**src/rtl/pwm_multi_apb.sv**
```systemverilog
// rtl/pwm_multi_apb.sv - multi-channel APB PWM timer on one shared prescaled timebase
// Define PWM_CENTER_EN to build the center-aligned (triangle) counting mode.
module pwm_multi_apb #(
  parameter int NCH   = 4,
  parameter int CNT_W = 16,
  parameter int PRE_W = 8
) (
  input  logic             pclk,
  input  logic             reset,
  input  logic [9:0]       paddr,
  input  logic             psel,
  input  logic             penable,
  input  logic             pwrite,
  input  logic [15:0]      pwdata,
  output logic [15:0]      prdata,
  output logic             pready,
  output logic [NCH-1:0]   pwm_out,
  output logic             irq
);
  localparam logic [9:0] POL_ADDR = 10'(4 + NCH);

  logic                       run, ie, center, pev;
  logic [PRE_W-1:0]           prescale, pcnt;
  logic [CNT_W-1:0]           per_sh, per_act, counter;
  logic [NCH-1:0][CNT_W-1:0]  duty_sh, duty_act;
  logic [NCH-1:0]             pol;
  logic                       center_act, count_up;

  logic                       wr, ctrl_wr, go, tick, boundary;
  logic [CNT_W-1:0]           counter_nxt;
  logic                       count_up_nxt;
  logic [NCH-1:0]             active;

  assign pready  = 1'b1;
  assign wr      = psel & penable & pwrite & pready;
  assign ctrl_wr = wr && (paddr == 10'd0);
  // Clearing run aborts the period on the very edge that writes CTRL.
  assign go      = run & ~(ctrl_wr & ~pwdata[0]);
  assign tick    = go && (pcnt == prescale);
  assign irq     = pev & ie;

  always_ff @(posedge pclk) begin
    if (reset) begin
      run      <= 1'b0;
      ie       <= 1'b0;
      prescale <= '0;
      per_sh   <= '0;
      duty_sh  <= '0;
      pol      <= '0;
    end else if (wr) begin
      if (paddr == 10'd0) begin
        run <= pwdata[0];
        ie  <= pwdata[1];
      end
      if (paddr == 10'd2) prescale <= pwdata[PRE_W-1:0];
      if (paddr == 10'd3) per_sh <= pwdata[CNT_W-1:0];
      for (int i = 0; i < NCH; i++)
        if (paddr == 10'(4 + i)) duty_sh[i] <= pwdata[CNT_W-1:0];
      if (paddr == POL_ADDR) pol <= pwdata[NCH-1:0];
    end
  end

`ifdef PWM_CENTER_EN
  always_ff @(posedge pclk) begin
    if (reset) center <= 1'b0;
    else if (ctrl_wr) center <= pwdata[2];
  end
`else
  assign center = 1'b0;
`endif

  // Triangle mode: a period starts whenever the counter returns to 0 heading up.
  always_comb begin
    counter_nxt  = counter;
    count_up_nxt = count_up;
    boundary     = 1'b0;
    if (tick && per_act != '0) begin
      if (!center_act) begin
        count_up_nxt = 1'b1;
        if (counter == per_act - 1'b1) begin
          counter_nxt = '0;
          boundary    = 1'b1;
        end else begin
          counter_nxt = counter + 1'b1;
        end
      end else if (count_up && counter != per_act - 1'b1) begin
        counter_nxt = counter + 1'b1;
      end else if (counter == '0) begin
        boundary = 1'b1;
      end else begin
        counter_nxt  = counter - 1'b1;
        count_up_nxt = (counter == CNT_W'(1));
        boundary     = (counter == CNT_W'(1));
      end
    end
  end

  always_comb begin
    active = '0;
    for (int i = 0; i < NCH; i++)
      active[i] = (per_act != '0) && (counter < duty_act[i]);
  end

  always_ff @(posedge pclk) begin
    if (reset) begin
      pcnt       <= '0;
      counter    <= '0;
      count_up   <= 1'b1;
      per_act    <= '0;
      duty_act   <= '0;
      center_act <= 1'b0;
      pwm_out    <= '0;
    end else if (!go) begin
      pcnt       <= '0;
      counter    <= '0;
      count_up   <= 1'b1;
      per_act    <= per_sh;
      duty_act   <= duty_sh;
      center_act <= center;
      pwm_out    <= pol;
    end else begin
      pcnt     <= tick ? '0 : pcnt + 1'b1;
      counter  <= counter_nxt;
      count_up <= count_up_nxt;
      pwm_out  <= active ^ pol;
      if (boundary) begin
        per_act    <= per_sh;
        duty_act   <= duty_sh;
        center_act <= center;
      end
    end
  end

  // An event in the same cycle as a W1C write wins.
  always_ff @(posedge pclk) begin
    if (reset) pev <= 1'b0;
    else if (boundary) pev <= 1'b1;
    else if (wr && paddr == 10'd1 && pwdata[0]) pev <= 1'b0;
  end

  always_comb begin
    prdata = '0;
    if (psel && penable && !pwrite) begin
      if (paddr == 10'd0)        prdata = {13'd0, center, ie, run};
      else if (paddr == 10'd1)   prdata = {15'd0, pev};
      else if (paddr == 10'd2)   prdata = 16'(prescale);
      else if (paddr == 10'd3)   prdata = 16'(per_sh);
      else if (paddr == POL_ADDR) prdata = 16'(pol);
      else begin
        for (int i = 0; i < NCH; i++)
          if (paddr == 10'(4 + i)) prdata = 16'(duty_sh[i]);
      end
    end
  end
endmodule

```
**config.mk**
```make
export PLATFORM = ihp-sg13g2
export DESIGN_NAME = pwm_multi_apb
export DESIGN_NICKNAME = d
export VERILOG_FILES = /design/src/rtl/pwm_multi_apb.sv
export SDC_FILE = /design/constraint.sdc
export NUM_CORES = 1
export LEC_CHECK = 0
export BUFFER_PORTS_ARGS = -buffer_cell sg13g2_buf_2
export CORE_ASPECT_RATIO = 0.6
export CORE_UTILIZATION = 56
export CTS_BUF_LIST = sg13g2_buf_8
export DETAILED_ROUTE_END_ITERATION = 7
export PLACE_DENSITY = 0.8
export SYNTH_ARGS = -nofsm -noshare
export SYNTH_HDL_FRONTEND = slang
export SYNTH_SLANG_ARGS = --single-unit
```
**constraint.sdc**
```tcl
create_clock -name pclk -period 2.2 [get_ports pclk]
set_clock_uncertainty 0.2 [all_clocks]
set_input_delay 0.44 -clock pclk [delete_from_list [all_inputs] [get_ports pclk]]
set_output_delay 0.44 -clock pclk [all_outputs]
set_load 0.01 [all_outputs]
```
==> Yosys cells after proc, flatten, opt, wreduce, memory -nomap -nowiden <==
Index checks and enable logic that the tools add are counted.
{ "word_totals": {"regBits": 203, "in_bits": 31, "out_inout_bits": 22, "elab_cells": 90} }
{ "op_classes": {"add_sub_neg": 3, "n_lt_le_gt_ge": 4, "n_eq_ne": 11, "mux": 20, "bitwise": 9, "reduce_logical": 25} }
{ "ops": {"columns": ["cell", "count"], "rows": [
  ["$mux W16", 13],
  ["$mux W64", 2],
  ["$lt A16 B16 Y1", 4],
  ["$eq A10 B3 Y1 const B", 4],
  ["$eq A10 B2 Y1 const B", 2],
  ["$add A16 B1 Y16 const B", 1],
  ["$eq A16 B16 Y1", 1],
  ["$reduce_and A2 Y1", 8],
  ["$reduce_bool A16 Y1", 1],
  ["$sub A16 B1 Y16 const B", 1],
  ["$logic_and A1 B1 Y1", 11],
  ["$eq A10 B1 Y1 const B", 1],
  ["$eq A10 B4 Y1 const B", 1],
  ["$logic_not A10 Y1", 1],
  ["$add A8 B1 Y8 const B", 1],
  ["$eq A8 B8 Y1", 1],
  ["$and A1 B1 Y1", 5],
  ["$mux W1", 4],
  ["$mux W4", 1],
  ["$xor A4 B4 Y4", 1],
  ["$not A1 Y1", 3],
  ["$reduce_or A3 Y1", 1],
  ["$ne A2 B1 Y1 const B", 1],
  ["$reduce_bool A2 Y1", 1],
  ["other kinds (2)", 2]
]} }

==> Logic depth before layout (Yosys ltp) <==
Gate-level depths: netlist (run 1).
{ "depth": {"depth_word": 11, "ltp_mapped": 14, "ltp_nobuf": 9} }

==> Least setup slack after synthesis (run 1) <==
Ideal clock, no wire load.
{ "synth_timing": {"path_kind": "input port to flip-flop", "from": "input port paddr[2]", "to": "register duty_act[2] (netlist name)", "setup_ps": 122, "arrival_ps": 1908, "t_required_ps": 1878, "path_slack_ps": -30, "path_stages": 14, "n_path_buf": 5, "path_cell_list": "or4_1 > buf_1 > nor4_2 > a21o_1 > buf_2 > nor3_2 > nand4_1 > or4_2 > nor2b_2 > buf_8 > buf_16 > buf_16 > mux2_1 > nor2b_1"} }
{ "synth_via": {"elab_chain_cells": 9, "word_cells_on_any_way": 10, "classes_between": "eq/ne (1); mux (2); bitwise (3); reduce/logical (4)"} }
{ "synth_rtl": {"columns": ["item", "line_no", "source"], "rows": [
  ["start, declared", "10", "input logic [9:0] paddr,"],
  ["$logic_not A10 Y1 *", "36", "assign ctrl_wr = wr && (paddr == 10'd0);"],
  ["$logic_and A1 B1 Y1 *", "36", null],
  ["$and A1 B1 Y1 *", "38", "assign go = run & ~(ctrl_wr & ~pwdata[0]);"],
  ["$not A1 Y1 *", "38", null],
  ["$and A1 B1 Y1 *", "38", null],
  ["$logic_and A1 B1 Y1", "39", "assign tick = go && (pcnt == prescale);"],
  ["$logic_and A1 B1 Y1", "77", "if (tick && per_act != '0) begin"],
  ["$mux W1", "77", null],
  ["$ne A2 B1 Y1 (no source line)", null, null],
  ["end signal, assigned", "118", "duty_act <= duty_sh;"],
  ["end signal, assigned", "128", "duty_act <= duty_sh;"],
  ["end, declared", "25", "logic [NCH-1:0][CNT_W-1:0] duty_sh, duty_act;"]
]} }
Every way passes the cells marked *; elsewhere a longest branch is shown, timed or not.
A chain may end at the register's enable or synchronous reset.

==> Final worst setup path (run 1) <==
{ "layout_timing": {"from": "register per_act[0]", "to": "register duty_act[1] (netlist name)"} }
{ "layout_via": {"elab_chain_cells": 5, "word_cells_on_any_way": 7, "classes_between": "add/sub (1); eq/ne (2); mux (2); reduce/logical (2)"} }
{ "layout_rtl": {"columns": ["item", "line_no", "source"], "rows": [
  ["start, declared", "24", "logic [CNT_W-1:0] per_sh, per_act, counter;"],
  ["start signal, assigned", "117", "per_act <= per_sh;"],
  ["start signal, assigned", "127", "per_act <= per_sh;"],
  ["$sub A16 B1 Y16", null, null],
  ["$eq A16 B16 Y1", "80", "if (counter == per_act - 1'b1) begin"],
  ["$mux W1", "80", null],
  ["$mux W1 *", "77", null],
  ["$ne A2 B1 Y1 (no source line) *", null, null]
]} }
Marked as above.

==> impl_metrics.ini, run 1 <==
[die]
num_io_pins = 53
rows = 38
dieWidth_um = 281
start_util_pct = 57.7
die-area_um2 = 51400
taps = 0
die_h_um = 183
fp.coreArea_um2 = 35300

[critical_path]
crit_path_end_kind = register
setup.worst_path.class = reg2reg
max_stage_delay_ps = 260
cp.arrival_ps = 2260
crit_chain = nor4_2 -> buf_2 -> nand4_1 -> buf_4 -> buf_1 -> nor2_1 -> mux2_1 -> or4_2 -> nor2b_2 -> buf_8 -> buf_16 -> buf_16 -> buf_8 -> mux2_1 -> nor2b_1
critPathMaxFanout = 8
required_ps = 2150
startpoint_type = register
cpMaxStageDelayCell = or4_2

[sta]
drv_fanout = 0
whs_ps = 124
hold_viol = 0
relSlewSlack_pct = 85.8
max_freq_mhz = 432
finalSetupViolations = 86
fin_crit_ps = 2320
finalMaxSlewViolations = 0
rsz0062_at_grt = yes
setup_ws_ps = -117
fin_crit_sh_pct = 105
tightest_slew_ps = 357

[final_layout]
final_layout_size_suffix_gt1_share_pct = 12.8
n_antenna_cell = 0
area_growth_pct = 21.6
nets = 1703
final_common_cell = nand2_1
layout_common_cells = nand2_1, tiehi, dfrbpq_1
fin_util_pct = 70.2
fin_area_um2 = 24800

[grt]
overflow = 0
grt_start_max_net_pins = 9
grt_pass1_vias = 9874
grt_util_all_layers_pct = 11.7
grt_pass1_wl_mm = 70.3
antenna_found_initial = 0

[clock_tree]
clk_latency_ps = 270
htree_levels = 2
clockRootBuffer = buf_8
cts_hold_buf = 0
cts_sinks = 203
cts_tree = done
cts_buffer_depth = 3
clk_pin_slew_ps = 30
cts_inserted_buffers = 31

[drt]
routed_wl_mm = 47.1
top_layer_used = Metal5
vias = 9916
first_pass_iters = 4
wire_per_inst_um = 28.2
ant_nets = 0
drt-metal2-wl_mm = 20.7
metal4_length_mm = 1.86
metal3_length_mm = 24.3
drtIter0Drc = 578
post-route-drc-count = 0
post_drt_via_cell_ratio = 5.93

[placed_design]
portBuffers = 51
place_area_um2 = 23000
place_congestion = 0.499
dp_hpwl_mm = 37.6

[power]
p_per_area_nw_per_um2 = 290
power_leakage_nw = 806
ir_drop_mv = 3.95

[min_path]
min-delay-path-class = reg2reg

[outcome]
violations = negative setup slack
status = finished, violations left

[synthesis]
ys_ff_latch = 203
synth_cell_type_count = 35
syn_area_um2 = 20400
synth_ff_type = dfrbpq_1
synthesis.instances = 1288
ys_seq_area_share_pct = 48.8
synth_area_per_cell_um2 = 15.8
yosys_warnings = 1

[flow_run]
cap_violations = 0
==> report_power, final <==
part | switching, mW | internal (mW) | total [mW]
combinational | 0.118 | 0.0388 | 0.157
clock | 0.933 | 1.11 | 2.04
sequential | 0.000195 | 4.99 | 4.99
==> layer usage <==
layer / vias up / track usage [%]
Metal5: - / 0.0995
Metal4: 22 / 0.111
Metal3: 375 / 22.4
Metal2: 4455 / 24.3
Metal1: 5064 / -
==> repair_timing <==
action	in CTS	in global routing
endpoints found under the setup margin	93	106
setup buffers	10	13
pin swaps	14	50
hold endpoints to repair	0	0
resized for setup	37	77
==> state kept, by name, summed over array words and instances, names as in the netlist <==
signal and count:
per_sh 16, ie 1, pcnt 8, pwm_out 4, duty_sh 64, prescale 8
per_act 16, duty_act 64, pol 4, run 1, counter 16, pev 1
==> synth_stat cells, types with 25 or more instances <==
| cell | number | area share (%) |
|---|---|---|
| mux2_1 | 65 | 5.8 |
| xnor2_1 | 26 | 1.9 |
| dfrbpq_1 | 203 | 49 |
| a21oi_1 | 159 | 7.1 |
| a22oi_1 | 49 | 2.6 |
| buf_1 | 84 | 3.0 |
| nor2_1 | 59 | 2.1 |
| nand2_1 | 255 | 9.1 |
| nand2b_1 | 68 | 3.0 |
| o21ai_1 | 25 | 1.1 |
| nor2b_1 | 82 | 3.7 |
| inv_1 | 31 | 0.83 |
==> metrics by stage <==
step | total power [mW] | TNS (ps) | worst slack, ps | std cells
CTS | 7.17 | -2530 | -83.5 | 1661
floorplan | 5.12 | -39.6 | -9.91 | 1491
finish | 7.19 | -5290 | -117 | 1673
global route | 7.34 | -13530 | -226 | 1673
global placement | 5.18 | -2960 | -108 | 1618
detailed placement | 5.18 | -11780 | -313 | 1619
==> worst max-delay path: cells and delay by family (launching register included) <==
family,cells,cell delay (ps)
multiplexers,2,310
buffers and inverters,7,670
flip-flops,1,190
AND/OR/NAND/NOR,6,820
==> final timing paths <==
check / to / start / slack [ps] / cells after the start
setup / recovery: duty_act[1] / per_act[0] / -120 / 15
setup reg to reg: duty_act[1] / per_act[0] / -120 / 15
hold reg to reg: duty_act[13] / duty_act[13] / 120 / 2
hold / removal: duty_act[13] / duty_act[13] / 120 / 2
==> cell type report <==
type,instances,area [um^2]
Multi-Input combinational cell,953,9600
Tie cell,204,1480
Sequential cell,203,9950
Clock buffer,33,778
Fill cell,1634,10500
Timing Repair Buffer,248,2780
Clock inverter,1,10.9
Inverter,31,169
==> cell families (layout without fill, tap and decap cells) <==
family / after synthesis / after routing / share of synthesized area, %
flops: 203 / 203 / 48.8
other cells: 1 / 204 / 0.0356
xor+xnor: 49 / 49 / 3.49
buf+inv: 131 / 313 / 5.38
compound gates: 253 / 253 / 12.1
simple gates: 586 / 586 / 24.3
mux: 65 / 65 / 5.79
(Power assumes the default switching activity.)
==> inputs of run 2 (changes only) <==
--- a/config.mk
+++ b/config.mk
@@ -9,7 +9,9 @@
 export CORE_ASPECT_RATIO = 0.6
 export CORE_UTILIZATION = 56
 export CTS_BUF_LIST = sg13g2_buf_8
+export CTS_CLUSTER_SIZE = 5
 export DETAILED_ROUTE_END_ITERATION = 7
+export MAX_ROUTING_LAYER = Metal4
 export PLACE_DENSITY = 0.8
 export SYNTH_ARGS = -nofsm -noshare
 export SYNTH_HDL_FRONTEND = slang
==> impl_metrics.ini, run 2 (synthesized netlist as in run 1, its figures left out) <==
[sta]
whs_ps = 120
fin_crit_ps = 2360
fin_crit_sh_pct = 107
finalSetupViolations = 92
hold_viol = 0
tightest_slew_ps = 351
drv_fanout = 0
rsz0062_at_grt = yes
relSlewSlack_pct = 86.0
max_freq_mhz = 423
finalMaxSlewViolations = 0
setup_ws_ps = -162

[critical_path]
setup.worst_path.class = reg2reg
r2r_slack_ps = -160
startpoint_type = register
cpMaxStageDelayCell = or4_2
reg2reg_depth = 16
rr_startpoint = per_act[1]
crit_path_end_kind = register
max_stage_delay_ps = 230
cp_num_buf_inv = 7
critPathMaxFanout = 7
critPathTopFamily = simple AND/OR/NAND/NOR gates
cp.arrival_ps = 2310
r2r-end = per_act[5]
required_ps = 2150
crit_chain = nor4_2 -> buf_2 -> nand4_1 -> buf_4 -> buf_2 -> nor2_2 -> xnor2_1 -> nand4_1 -> or4_2 -> nor2b_2 -> buf_8 -> buf_16 -> buf_1 -> buf_8 -> mux2_1 -> nor2b_1

[final_layout]
area_growth_pct = 24.3
n_antenna_cell = 0
final_layout_size_suffix_gt1_share_pct = 14.2
layout_common_cells = nand2_1, tiehi, dfrbpq_1
largestRegisters = duty_act x64, duty_sh x64
nets = 1721
final_common_cell = nand2_1

[die]
start_util_pct = 57.7
fp.coreArea_um2 = 35300
die_h_um = 183
dieWidth_um = 281
num_io_pins = 53
die-area_um2 = 51400
taps = 0
rows = 38

[clock_tree]
cts_inserted_buffers = 50
cts_hold_buf = 0
clk_pin_slew_ps = 30
cts_sinks = 203
clockRootBuffer = buf_8
htree_levels = 3
cts_tree = done
clk_latency_ps = 290
cts_buffer_depth = 3

[grt]
grt_pass1_wl_mm = 72.2
grt_pass1_vias = 10100
antenna_found_initial = 0
overflow = 0
grt_util_all_layers_pct = 16.8
grt_start_max_net_pins = 9

[min_path]
min_path_cells = 2
min_from = duty_act[36]
min-delay-path-class = reg2reg
holdPathEnd = duty_act[36]

[drt]
ant_nets = 0
first_pass_iters = 5
post-route-drc-count = 0
drtIter0Drc = 809
post_drt_via_cell_ratio = 5.95
routed_wl_mm = 48.7
vias = 10100
wire_per_inst_um = 28.7

[power]
ir_drop_mv = 5.45
p_per_area_nw_per_um2 = 323
power_leakage_nw = 789
finalPower_mw = 8.18

[placed_design]
dp_hpwl_mm = 37.6
place_congestion = 0.616
portBuffers = 51
place_ws_ps = -313

[flow_run]
cap_violations = 0

[outcome]
status = finished, violations left
violations = negative setup slack
## run 2: cell types whose count changed in the layout (fill, tap and decap cells not counted), sizes merged
cell  previous run  this run
buf            281       304
## run 2: layer usage
metal	GRT usage [%]	share of wire [%]	routed length, um
Metal5	-	0	0
Metal4	0.281	4.2	2030
Metal3	23.0	52	25200
Metal2	25.2	44	21500
## run 2: worst max path at each step
stage               start      endpoint  slack [ps]  cells after the start
4_1_cts        per_act[1]   duty_act[1]         -80                     16
3_5_place_dp     paddr[6]  duty_act[52]        -310                     13
2_1_floorplan    paddr[2]   duty_act[2]         -10                     14
3_3_place_gp     paddr[6]    prdata[14]        -110                      9
5_1_grt        per_act[3]    per_act[5]        -280                     16
6_report       per_act[1]    per_act[5]        -160                     16
## run 2: per-stage QoR
stage	cell area (um^2)	setup TNS [ps]	instances	utilization, %
6_report	25300	-7440	1696	71.8
2_1_floorplan	21900	-39.6	1491	-
3_5_place_dp	23000	-11780	1619	65.2
5_1_grt	25300	-18120	1696	71.8
3_3_place_gp	23000	-2960	1618	65.2
4_1_cts	24700	-2410	1687	69.9
## run 2: worst reg2reg max path, delay by kind of cell (launching register included)
kind / cells / stage delay (ps)
buffers and inverters: 7 / 680
DFF: 1 / 180
xor gates and xnor gates: 1 / 130
and+or+nand+nor: 7 / 900
muxes: 1 / 130
## run 2: final cells by class
| cell class | count | area (um^2) |
|---|---|---|
| Sequential cell | 203 | 9950 |
| Clock buffer | 57 | 1340 |
| Multi-Input combinational cell | 953 | 9590 |
| Fill cell | 1583 | 9970 |
| Timing Repair Buffer | 247 | 2790 |
| Clock inverter | 1 | 7.26 |
| Inverter | 31 | 169 |
| Tie cell | 204 | 1480 |
## run 2: what timing repair did
item / in CTS / in global routing
endpoints found under the hold margin: 0 / 0
pin swaps: 11 / 45
gates resized for setup: 36 / 84
gates cloned: 0 / 0
endpoints found under the setup margin: 94 / 106
setup buffers: 12 / 11
## run 2: power breakdown
part	internal, mW	switching [mW]	total, mW
clock	1.90	1.12	3.02
combinational	0.0387	0.121	0.160
sequential	5.00	0.000197	5.00
==> inputs of run 3 (changes only) <==
--- a/config.mk
+++ b/config.mk
@@ -12,7 +12,8 @@
 export CTS_CLUSTER_SIZE = 5
 export DETAILED_ROUTE_END_ITERATION = 7
 export MAX_ROUTING_LAYER = Metal4
-export PLACE_DENSITY = 0.8
+export PLACE_DENSITY = 0.77
+export SKIP_LAST_GASP = 1
 export SYNTH_ARGS = -nofsm -noshare
 export SYNTH_HDL_FRONTEND = slang
 export SYNTH_SLANG_ARGS = --single-unit
==> impl_metrics.ini, run 3 (synthesized netlist as in run 1, its figures left out) <==
[grt]
antenna_found_initial = 0
grt_util_all_layers_pct = 16.4
grt_pass1_wl_mm = 70.6
grt_pass1_vias = 10000
grt_start_max_net_pins = 9
overflow = 0

[critical_path]
cpMaxStageDelayCell = dfrbpq_1
critPathMaxFanout = 8
crit_start = per_act[1]
required_ps = 2170
crit_path_end_kind = register
cp_num_buf_inv = 4
reg2reg_depth = 13
max_stage_delay_ps = 190
r2r-end = duty_act[50]
crit_chain = nor4_2 -> buf_8 -> nand4_1 -> buf_2 -> nor3_2 -> mux2_1 -> a22oi_1 -> or4_2 -> nor2b_2 -> buf_4 -> buf_8 -> mux2_1 -> nor2b_1
cp.arrival_ps = 2290
setup.worst_path.class = reg2reg
rr_startpoint = per_act[1]
critPathTopFamily = simple AND/OR/NAND/NOR gates
startpoint_type = register
r2r_slack_ps = -120

[placed_design]
dp_hpwl_mm = 37.0
place_congestion = 0.608
portBuffers = 51

[power]
swShare_pct = 15.3
power.combinational.fraction_pct = 1.9
seqPwrFrac_pct = 61.1
p_clk_share_pct = 37.0
ir_drop_mv = 16.8
netSwitchingPower_mw = 1.25
p_per_area_nw_per_um2 = 330
power_leakage_nw = 798
intPower_mw = 6.93

[sta]
finalMaxSlewViolations = 0
drv_fanout = 0
max_freq_mhz = 432
setup_tns_ps = -5350
finalSetupViolations = 81
hold_viol = 0
setup_ws_ps = -117
tightest_slew_ps = 382
relSlewSlack_pct = 84.8
fin_crit_ps = 2320
fin_crit_sh_pct = 105
rsz0062_at_grt = yes

[drt]
first_pass_iters = 5
metal4_length_mm = 1.73
drtIter0Drc = 600
wire_per_inst_um = 27.8
ant_nets = 0
post-route-drc-count = 0
metal3_length_mm = 24.5
vias = 9744
drt-metal2-wl_mm = 20.3
routed_wl_mm = 46.6
post_drt_via_cell_ratio = 5.82

[clock_tree]
clockRootBuffer = buf_8
cts_tree = done
clk_latency_ps = 290
htree_levels = 3
cts_buffer_depth = 3
cts_inserted_buffers = 50
clk_pin_slew_ps = 30
cts_hold_buf = 0
cts_sinks = 203

[min_path]
min-delay-path-class = reg2reg
min_path_cells = 2
holdPathEnd = duty_act[6]
min_from = duty_act[6]

[outcome]
status = finished, violations left
violations = negative setup slack

[die]
dieWidth_um = 281
start_util_pct = 57.7
taps = 0
rows = 38
die-area_um2 = 51400
die_h_um = 183
fp.coreArea_um2 = 35300
num_io_pins = 53

[flow_run]
cap_violations = 0

[final_layout]
layout_common_cells = nand2_1, tiehi, dfrbpq_1
final_common_cell = nand2_1
largestRegisters = duty_act x64, duty_sh x64
final_layout_size_suffix_gt1_share_pct = 12.8
n_antenna_cell = 0
area_growth_pct = 21.8
nets = 1698
fin_util_pct = 70.3
fill_cells = 1668
-- run 3: layout make-up --
type / instances / area [um^2] / area share (%)
Clock buffer: 57 / 1340 / 5.42
Clock inverter: 1 / 7.26 / 0.0292
Inverter: 31 / 169 / 0.680
Multi-Input combinational cell: 953 / 9500 / 38.3
Sequential cell: 203 / 9950 / 40.1
Tie cell: 204 / 1480 / 5.97
Timing Repair Buffer: 224 / 2360 / 9.53
-- run 3: worst reg2reg max path, stage delays in order, from the launching register on --
cell	delay [ps]
dfrbpq_1	190
nor4_2	190
buf_8	130
nand4_1	80
buf_2	120
nor3_2	120
mux2_1	190
a22oi_1	150
or4_2	150
nor2b_2	160
buf_4	170
buf_8	100
mux2_1	160
nor2b_1	80
-- run 3: what timing repair did --
item,CTS,global route
setup buffers,4,4
setup endpoints to repair,93,112
resized for setup,28,43
pin swaps,26,17
endpoints found under the hold margin,0,0
-- run 3: how the worst max path moves through the flow --
stage                         endpoint  depth (start not counted)
after CTS                 duty_act[50]                         13
after global placement    duty_act[60]                         13
final                     duty_act[50]                         13
after floorplan            duty_act[2]                         14
after global routing      duty_act[50]                         13
after detailed placement  duty_act[12]                         13
-- run 3: metal layers --
metal	vias to the layer above	share of wire (%)	global-route usage, %
Metal1	5068	-	-
Metal2	4416	44	24.4
Metal3	260	53	22.6
Metal4	0	3.7	0.247
Metal5	-	0	-
-- run 3: power by group through the flow --
stage	logic (mW)	clock network [mW]	registers (mW)
2_1_floorplan	0.0831	0	5.04
5_1_grt	0.173	3.19	5.00
6_report	0.156	3.03	5.00
4_1_cts	0.141	3.01	5.00
3_5_place_dp	0.139	0	5.04
3_3_place_gp	0.137	0	5.04
-- run 3: through the flow --
| stage | power [mW] | cells | hold WS (ps) | area (um^2) | setup WS [ps] |
|---|---|---|---|---|---|
| global route | 8.35 | 1673 | 117 | 24800 | -211 |
| floorplan | 5.12 | 1491 | 73.1 | 21900 | -9.91 |
| detailed placement | 5.18 | 1608 | 89.5 | 22900 | -139 |
| CTS | 8.15 | 1670 | 97.2 | 24500 | -89.2 |
| global placement | 5.18 | 1608 | 82.9 | 22900 | -72.5 |
| finish | 8.18 | 1673 | 98.3 | 24800 | -117 |
